## config.mk

```make
export PLATFORM = ihp-sg13g2
export DESIGN_NAME = trial_sequencer
export DESIGN_NICKNAME = d
export VERILOG_FILES = /design/src/rtl/trial_sequencer.sv
export SDC_FILE = /design/constraint.sdc
export NUM_CORES = 1
export LEC_CHECK = 0
export BUFFER_PORTS_ARGS = -buffer_cell sg13g2_buf_4
export CAP_MARGIN = 20
export CORE_ASPECT_RATIO = 0.75
export CORE_UTILIZATION = 53
export CTS_CLUSTER_DIAMETER = 120
export DETAILED_ROUTE_END_ITERATION = 10
export PLACE_DENSITY = 0.74
export SLEW_MARGIN = 15
export SYNTH_ARGS = -nofsm -noshare
export SYNTH_HDL_FRONTEND = slang
export SYNTH_SLANG_ARGS = --single-unit
export TNS_END_PERCENT = 1
```

## constraint.sdc

```tcl
create_clock -name clk -period 2.9 [get_ports clk]
set_input_delay 0.435 -clock clk [delete_from_list [all_inputs] [get_ports clk]]
set_output_delay 0.435 -clock clk [all_outputs]
set_load 0.005 [all_outputs]
```

## src/rtl/trial_sequencer.sv

```systemverilog
// Purpose: reaction-time trial sequencer; random arm delay, lamp, timed response, session stats.
// Latency: recorded time visible on last_ms the cycle after REACT exit; avg_ms registered on DONE entry.
// Backpressure: none; button edges outside their accepting states are dropped.
// Ports: clk/reset (async active-low); start/stop button levels; tick_ms 1 ms strobe;
//        rand_delay random source; led lamp; state_code/trial_idx status; last/best/avg_ms results;
//        session_done high in DONE.
module trial_sequencer #(
   parameter int NUM_TRIALS = 4,
   parameter int TIMEOUT_MS = 1000
) (
   input  logic       clk,
   input  logic       reset,
   input  logic       start,
   input  logic       stop,
   input  logic       tick_ms,
   input  logic [3:0] rand_delay,
   output logic       led,
   output logic [2:0] state_code,
   output logic [2:0] trial_idx,
   output logic [9:0] last_ms,
   output logic [9:0] best_ms,
   output logic [9:0] avg_ms,
   output logic       session_done
);

   localparam int          LOG2N      = $clog2(NUM_TRIALS);
   localparam logic [2:0]  LAST_IDX   = 3'(NUM_TRIALS - 1);
   localparam logic [13:0] TMO_CNT    = 14'(TIMEOUT_MS);
   localparam logic [9:0]  TMO_REC    = 10'(TIMEOUT_MS);
   localparam logic [9:0]  BEST_EMPTY = 10'd1023;

   typedef enum logic [2:0] {
      S_IDLE   = 3'd0,
      S_ARM    = 3'd1,
      S_REACT  = 3'd2,
      S_RESULT = 3'd3,
      S_FAULT  = 3'd4,
      S_DONE   = 3'd5
   } state_t;

   state_t      state, state_nxt;
   logic        start_q, stop_q, hist_vld;
   logic [13:0] cnt, cnt_nxt;
   logic [13:0] target, target_nxt;
   logic [2:0]  idx_nxt;
   logic [9:0]  last_nxt, best_nxt, avg_nxt;
   logic [12:0] sum, sum_nxt;

   logic        start_edge, stop_edge;
   logic [3:0]  delay_sel;
   logic [13:0] target_calc;
   logic [13:0] cnt_inc;
   logic        rec_en;
   logic [9:0]  rec_val;

   // hist_vld stays low for the first cycle after reset release so that a
   // button already held high at release is not mistaken for a press.
   assign start_edge  = start & ~start_q & hist_vld;
   assign stop_edge   = stop & ~stop_q & hist_vld;

   assign delay_sel   = (rand_delay < 4'd2) ? 4'd2 : rand_delay;
   assign target_calc = {10'd0, delay_sel} * 14'd1000;
   assign cnt_inc     = cnt + 14'd1;

   assign state_code   = state;
   assign led          = (state == S_REACT);
   assign session_done = (state == S_DONE);

   always_ff @(posedge clk or negedge reset) begin
      if (!reset) begin
         state     <= S_IDLE;
         start_q   <= 1'b0;
         stop_q    <= 1'b0;
         hist_vld  <= 1'b0;
         cnt       <= '0;
         target    <= '0;
         trial_idx <= '0;
         last_ms   <= '0;
         best_ms   <= BEST_EMPTY;
         avg_ms    <= '0;
         sum       <= '0;
      end else begin
         state     <= state_nxt;
         start_q   <= start;
         stop_q    <= stop;
         hist_vld  <= 1'b1;
         cnt       <= cnt_nxt;
         target    <= target_nxt;
         trial_idx <= idx_nxt;
         last_ms   <= last_nxt;
         best_ms   <= best_nxt;
         avg_ms    <= avg_nxt;
         sum       <= sum_nxt;
      end
   end

   always_comb begin
      state_nxt  = state;
      cnt_nxt    = cnt;
      target_nxt = target;
      idx_nxt    = trial_idx;
      last_nxt   = last_ms;
      best_nxt   = best_ms;
      avg_nxt    = avg_ms;
      sum_nxt    = sum;
      rec_en     = 1'b0;
      rec_val    = '0;

      case (state)
         S_IDLE, S_DONE: begin
            if (start_edge) begin
               state_nxt  = S_ARM;
               target_nxt = target_calc;
               cnt_nxt    = '0;
               sum_nxt    = '0;
               best_nxt   = BEST_EMPTY;
               last_nxt   = '0;
               idx_nxt    = '0;
            end
         end
         S_ARM: begin
            // Stop beats a coinciding target tick: early press is a fault.
            if (stop_edge) begin
               state_nxt = S_FAULT;
            end else if (tick_ms) begin
               if (cnt_inc == target) begin
                  cnt_nxt   = '0;
                  state_nxt = S_REACT;
               end else begin
                  cnt_nxt = cnt_inc;
               end
            end
         end
         S_REACT: begin
            // A stop coinciding with a tick records the pre-increment count.
            if (stop_edge) begin
               rec_en    = 1'b1;
               rec_val   = cnt[9:0];
               state_nxt = S_RESULT;
            end else if (tick_ms) begin
               if (cnt_inc == TMO_CNT) begin
                  rec_en    = 1'b1;
                  rec_val   = TMO_REC;
                  state_nxt = S_RESULT;
               end else begin
                  cnt_nxt = cnt_inc;
               end
            end
         end
         S_RESULT: begin
            if (start_edge) begin
               if (trial_idx == LAST_IDX) begin
                  state_nxt = S_DONE;
                  avg_nxt   = 10'(sum >> LOG2N);
               end else begin
                  idx_nxt    = trial_idx + 3'd1;
                  target_nxt = target_calc;
                  cnt_nxt    = '0;
                  state_nxt  = S_ARM;
               end
            end
         end
         S_FAULT: begin
            if (start_edge) begin
               target_nxt = target_calc;
               cnt_nxt    = '0;
               state_nxt  = S_ARM;
            end
         end
         default: state_nxt = S_IDLE;
      endcase

      if (rec_en) begin
         last_nxt = rec_val;
         sum_nxt  = sum + {3'd0, rec_val};
         best_nxt = (rec_val < best_ms) ? rec_val : best_ms;
      end
   end

endmodule
```

==> impl_metrics.env, run 1 <==
export IMPL_fp_dieArea_sq_um=26800
export IMPL_finalCritPeriodShare_pct=85.8
export IMPL_routedWlPerCell_um=25.8
export IMPL_dp_hpwl_mm=13.6
export IMPL_critPathLaunchType="flip-flop"
export IMPL_drtIter0Drc=281
export IMPL_drc=0
export IMPL_rsz0062_at_grt="false"
export IMPL_reg2reg_slack_ps=410
export IMPL_ioPinCount=47
export IMPL_antenna_found_initial=0
export IMPL_detail_route_antenna_nets=0
export IMPL_cts_tree="done"
export IMPL_path_clk_slew_ps=30
export IMPL_syn_area_per_cell_sq_um=14.5
export IMPL_power_density_nw_per_um2=346
export IMPL_dpl_cell_count=646
export IMPL_synth_cell_types=36
export IMPL_taps=0
export IMPL_status="finished with violations"
export IMPL_netlist_area_sq_um=8730
export IMPL_cts_root_buf="buf_8"
export IMPL_ctsHoldBuffers=0
export IMPL_max_freq_mhz=402
export IMPL_cp_arrival_ps=2650
export IMPL_clock_latency_ps=300
export IMPL_synth_top_cell_area_share_pct=42.6
export IMPL_hold_violations=0
export IMPL_synthFlopType="dfrbpq_1"
export IMPL_cts_setup_buffers=0
export IMPL_skew_ps=10.7
export IMPL_clk_path_buf_depth=2
export IMPL_drive_gt1_share_pct=11.2
export IMPL_diodes=0
export IMPL_grt_max_degree=17
export IMPL_syn_num_nets=610
export IMPL_synthToLayoutAreaGrowth_pct=14.8
export IMPL_io_buffers=46
export IMPL_ys_ff_latch=76
export IMPL_violations="max-fanout violations"
export IMPL_final_cell_area_sq_um=10000
export IMPL_grt_pass1_vias=4427
export IMPL_setup_viol=0
export IMPL_critPathCapture="best_ms[0]"
export IMPL_grt_overflow=0
export IMPL_max_vdd_ir_drop_uv=3110
export IMPL_drtPass1Iterations=5
export IMPL_r2r_start="cnt[0]"
export IMPL_cts_buffers=17
export IMPL_viasPerCell=6.55
export IMPL_cts_resized=0
export IMPL_final_setup_tns_ps=0
export IMPL_worstPathRequired_ps=3060
export IMPL_tightest_slew_ps=395
export IMPL_worstSetupPathType="reg2reg"
export IMPL_drv_slew=0
export IMPL_std_cell_rows=29
export IMPL_htreeDepth=4
export IMPL_syn_inst=601
export IMPL_post_synth_top_count_cell="o21ai_1"
export IMPL_core_area_sq_um=16200
export IMPL_initial_core_util_pct=53.9
export IMPL_drt_total_wl_mm=17.2
export IMPL_die_h_um=146
export IMPL_grt_util_all_layers_pct=9.02
export IMPL_min_period_ps=2490
export IMPL_place_ws_ps=347
export IMPL_finalWorstSetupSlack_ps=412
export IMPL_critPathMaxFanout=8
export IMPL_max_cap_viol_count=0
export IMPL_worstHoldPathType="in2reg"
export IMPL_reg2reg_depth=11
export IMPL_fin_cells=667
export IMPL_cellLeakagePower_nw=452
export IMPL_synth_warnings=1
export IMPL_num_vias=4369
export IMPL_fanout_violations=1
export IMPL_yosysTopAreaCell="dfrbpq_1"
export IMPL_finalNetCount=674
export IMPL_routabilityCongestion=0.498
export IMPL_die_x_um=183
export IMPL_timing_rr_end="best_ms[0]"
export IMPL_slew_headroom_pct=84.2
export IMPL_grt_pass1_wl_mm=27.8
export IMPL_cp_startpoint="cnt[0]"
export IMPL_cp_end_kind="flip-flop"
export IMPL_synthTopCellsByCount="o21ai_1, dfrbpq_1, nand2_1"
export IMPL_hold_slack_ps=231
export IMPL_cts_sinks=76
export IMPL_dpl_cell_area_sq_um=9250
export IMPL_synthTopCellsByArea="dfrbpq_1, o21ai_1, nand2_1"
export IMPL_seq_area_frac_synth_pct=42.6
[stage by stage]
stage,power (W),util [%]
global placement,0.00226,57.1
CTS,0.00347,61.8
finish,0.00346,61.8
floorplan,0.00209,-
detailed placement,0.00228,57.1
global route,0.00361,61.8
[registers in the layout (all words and copies together), names as in the netlist]
register / flops
stop_q: 1
state_code: 3
avg_ms: 10
hist_vld: 1
last_ms: 10
best_ms: 10
cnt: 14
target: 11
sum: 12
trial_idx: 3
start_q: 1
[how the worst min path moves through the flow]
stage / from / endpoint / slack, ps / depth (start not counted)
final: start / start_q / 230 / 1
after floorplan: target[6] / target[6] / 270 / 2
after global placement: target[9] / target[9] / 280 / 1
after CTS: start / start_q / 220 / 1
after global routing: start / start_q / 210 / 1
after detailed placement: target[9] / target[9] / 290 / 1
[layout make-up]
type | instances | area, sq um
flip-flops and latches | 76 | 3720
tie cells | 1 | 7.26
inverters | 47 | 261
clock buffers | 17 | 749
clock inverters | 4 | 21.8
multi-input cells | 430 | 4260
repair buffers | 92 | 1000
fillers | 840 | 6180
[cells by family (layout without fill, tap and decap cells)]
logic type | count (synthesis) | count (layout) | share of synthesized area [%]
AO/OA/AOI/OAI | 156 | 156 | 17.5
other | 1 | 1 | 0.0831
XOR/XNOR | 19 | 19 | 3.16
flip-flops | 76 | 76 | 42.6
buffers and inverters | 94 | 160 | 8.52
multiplexers | 20 | 20 | 4.16
AND/OR/NAND/NOR | 235 | 235 | 24.0
[worst max-delay path, stage by stage (launching register included)]
cell and delay, ps:
dfrbpq_1 250, nand3_1 210, nor4_2 240, nand4_1 380, a21oi_2 220, nand3_1 120
a22oi_1 100, a21oi_1 70, a221oi_1 320, a21oi_2 140, buf_1 190, o21ai_1 120
[routing by layer]
metal | part of all wire, % | routed length, um | GRT usage, %
Metal2 | 47 | 8030 | 20.7
Metal3 | 49 | 8480 | 15.7
Metal4 | 3.8 | 658 | 0.202
Metal5 | 0.32 | 55 | 0
[power breakdown]
| part | internal (W) | switching [W] | total, W |
|---|---|---|---|
| sequential | 0.00161 | 0.0000853 | 0.00170 |
| combinational | 0.000237 | 0.000348 | 0.000585 |
| clock | 0.000829 | 0.000352 | 0.00118 |
| total | 0.00268 | 0.000786 | 0.00346 |
[cells in the final DEF (no fill, tap or decap), types with 6 or more instances in the layout]
cell type | synthesis | final
nand3_1 | 20 | 20
nand4_1 | 14 | 14
or2_1 | 7 | 7
a21o_1 | 9 | 9
nand2b_1 | 10 | 10
dfrbpq_1 | 76 | 76
a21oi_1 | 31 | 31
buf_16 | 0 | 16
a22oi_1 | 17 | 17
xnor2_1 | 17 | 17
and2_1 | 9 | 9
buf_1 | 29 | 46
nor2_1 | 46 | 46
buf_4 | 4 | 46
nor3_1 | 18 | 18
a221oi_1 | 7 | 7
o21ai_1 | 90 | 90
nand3b_1 | 6 | 6
mux2_1 | 20 | 20
nand2_1 | 68 | 68
inv_1 | 46 | 50
Note: power is estimated with default switching activity, not from simulation.
==> inputs of run 2 (changes only) <==
- CORE_ASPECT_RATIO: 0.75 -> 1.2
- REMOVE_ABC_BUFFERS: not set -> 1
==> impl_metrics.env, run 2 (same netlist as run 1, synthesis figures left out) <==
export IMPL_routedWlPerCell_um=25.1
export IMPL_ctsHoldBuffers=0
export IMPL_wl_metal2_mm=9.00
export IMPL_clock_latency_ps=340
export IMPL_fanout_violations=1
export IMPL_path_cells="nand3_1 -> nor4_2 -> nand4_1 -> nand2_2 -> buf_1 -> nand2_2 -> nand2_1 -> nand2_1 -> a221oi_1 -> a21oi_2 -> buf_1 -> o21ai_1"
export IMPL_p_seq_share_pct=56.7
export IMPL_pwr_share_comb_pct=19.7
export IMPL_drtPass1Iterations=5
export IMPL_final_common_cell="o21ai_1"
export IMPL_path_clk_slew_ps=40
export IMPL_setup_viol=0
export IMPL_cts_buffers=17
export IMPL_viasPerCell=6.77
export IMPL_status="finished with violations"
export IMPL_top_register="cnt"
export IMPL_hold_violations=0
export IMPL_num_vias=4507
export IMPL_die_x_um=152
export IMPL_drive_gt1_share_pct=11.3
export IMPL_internal_power_w=0.00227
export IMPL_io_buffers=46
export IMPL_slowest_stage="nand4_1"
export IMPL_power_density_nw_per_um2=308
export IMPL_slew_headroom_pct=86.2
export IMPL_rsz0062_at_grt="false"
export IMPL_grt_pass1_vias=4326
export IMPL_worstPathRequired_ps=3110
export IMPL_finalWorstSetupSlack_ps=371
export IMPL_critPathLaunchType="flip-flop"
export IMPL_cts_setup_buffers=0
export IMPL_final_setup_tns_ps=0
export IMPL_cts_resized=0
export IMPL_metal4_length_mm=1.01
export IMPL_p_sw_w=0.000707
export IMPL_worstHoldPathType="in2reg"
export IMPL_drc=0
export IMPL_htreeDepth=4
export IMPL_layout_common_cells="o21ai_1, dfrbpq_1, nand2_1"
export IMPL_finalCritPeriodShare_pct=87.2
export IMPL_max_stage_delay_ps=370
export IMPL_tightest_slew_ps=347
export IMPL_grt_max_degree=17
export IMPL_critPathBufInv=2
export IMPL_grt_pass1_wl_mm=27.5
export IMPL_detail_route_antenna_nets=0
export IMPL_routed_top_layer="Metal5"
export IMPL_min_period_ps=2530
export IMPL_place_ws_ps=391
export IMPL_clkPwrFrac_pct=23.6
export IMPL_max_freq_mhz=395
export IMPL_cts_root_buf="buf_4"
export IMPL_initial_core_util_pct=55.0
export IMPL_violations="max-fanout violations"
export IMPL_drtIter0Drc=347
export IMPL_taps=0
export IMPL_fp_dieArea_sq_um=26700
export IMPL_diodes=0
export IMPL_max_vdd_ir_drop_uv=3300
export IMPL_max_cap_viol_count=0
export IMPL_metal3_length_mm=6.68
export IMPL_critPathMaxFanout=7
export IMPL_drt_total_wl_mm=16.7
export IMPL_cts_sinks=76
export IMPL_ioPinCount=47
export IMPL_crit_family="simple AND/OR/NAND/NOR gates"
export IMPL_skew_ps=7.99
export IMPL_cp_arrival_ps=2730
export IMPL_clk_path_buf_depth=2
export IMPL_grt_overflow=0
export IMPL_finalNetCount=673
export IMPL_core_area_sq_um=15900
export IMPL_synthToLayoutAreaGrowth_pct=10.6
export IMPL_cp_end_kind="flip-flop"
export IMPL_grt_util_all_layers_pct=8.80
export IMPL_worstSetupPathType="reg2reg"
export IMPL_cts_tree="done"
export IMPL_die_h_um=176
export IMPL_switching_share_pct=23.8
export IMPL_cellLeakagePower_nw=443
export IMPL_reg_top3="cnt x14, sum x12, target x11"
export IMPL_routabilityCongestion=0.494
export IMPL_drv_slew=0
export IMPL_std_cell_rows=36
export IMPL_dp_hpwl_mm=13.2
export IMPL_antenna_found_initial=0
export IMPL_largest_reg_flops=14
run 2: cell types whose count changed in the layout (fill, tap and decap cells not counted):
cell | before | now
buf_8 | 1 | 16
buf_4 | 46 | 47
buf_1 | 46 | 45
buf_16 | 16 | 0
run 2: final cells by class:
| type | instances | area, sq um |
|---|---|---|
| sequential | 76 | 3720 |
| clock buffer | 17 | 392 |
| timing repair buffer | 91 | 994 |
| inverter | 47 | 261 |
| clock inverter | 4 | 21.8 |
| multi-input combinational | 430 | 4260 |
| tie | 1 | 7.26 |
| fill | 839 | 6210 |
run 2: through the flow:
stage	hold slack (ps)	total power (W)	instances	utilization, %	cell area [sq um]
3_3_place_gp	281	0.00226	645	58.2	9240
6_report	186	0.00297	666	60.8	9660
3_5_place_dp	283	0.00228	645	58.2	9240
5_1_grt	155	0.00312	666	60.8	9660
2_1_floorplan	270	0.00206	554	-	8250
4_1_cts	176	0.00298	666	60.8	9660
run 2: worst reg2reg max path, stage delays in order, from the launching register on:
cell and delay, ps:
dfrbpq_1 250, nand3_1 230, nor4_2 240, nand4_1 370, nand2_2 170, buf_1 190, nand2_2 110, nand2_1 70
nand2_1 60, a221oi_1 290, a21oi_2 160, buf_1 150, o21ai_1 100
run 2: power by group through the flow:
| stage | registers, W | logic (W) | clock network [W] |
|---|---|---|---|
| 2_1_floorplan | 0.00170 | 0.000358 | 0 |
| 3_3_place_gp | 0.00170 | 0.000566 | 0 |
| 3_5_place_dp | 0.00170 | 0.000579 | 0 |
| 4_1_cts | 0.00169 | 0.000582 | 0.000709 |
| 5_1_grt | 0.00170 | 0.000659 | 0.000758 |
| 6_report | 0.00169 | 0.000586 | 0.000701 |
run 2: path summary, 6_finish.rpt:
kind	from	endpoint	slack (ps)	depth (start not counted)
worst min register to register	target[9]	target[9]	290	1
worst max-delay path	cnt[0]	best_ms[1]	370	12
worst min-delay path	start	start_q	190	1
max in group asynchronous	reset	sum[1]	1830	4
worst max register to register	cnt[0]	best_ms[1]	370	12
min in group asynchronous	reset	target[7]	290	1
run 2: metal layers:
metal | vias up | GRT usage [%]
Metal1 | 2253 | -
Metal2 | 2047 | 24.0
Metal3 | 205 | 12.3
Metal4 | 2 | 0.378
Metal5 | - | 0
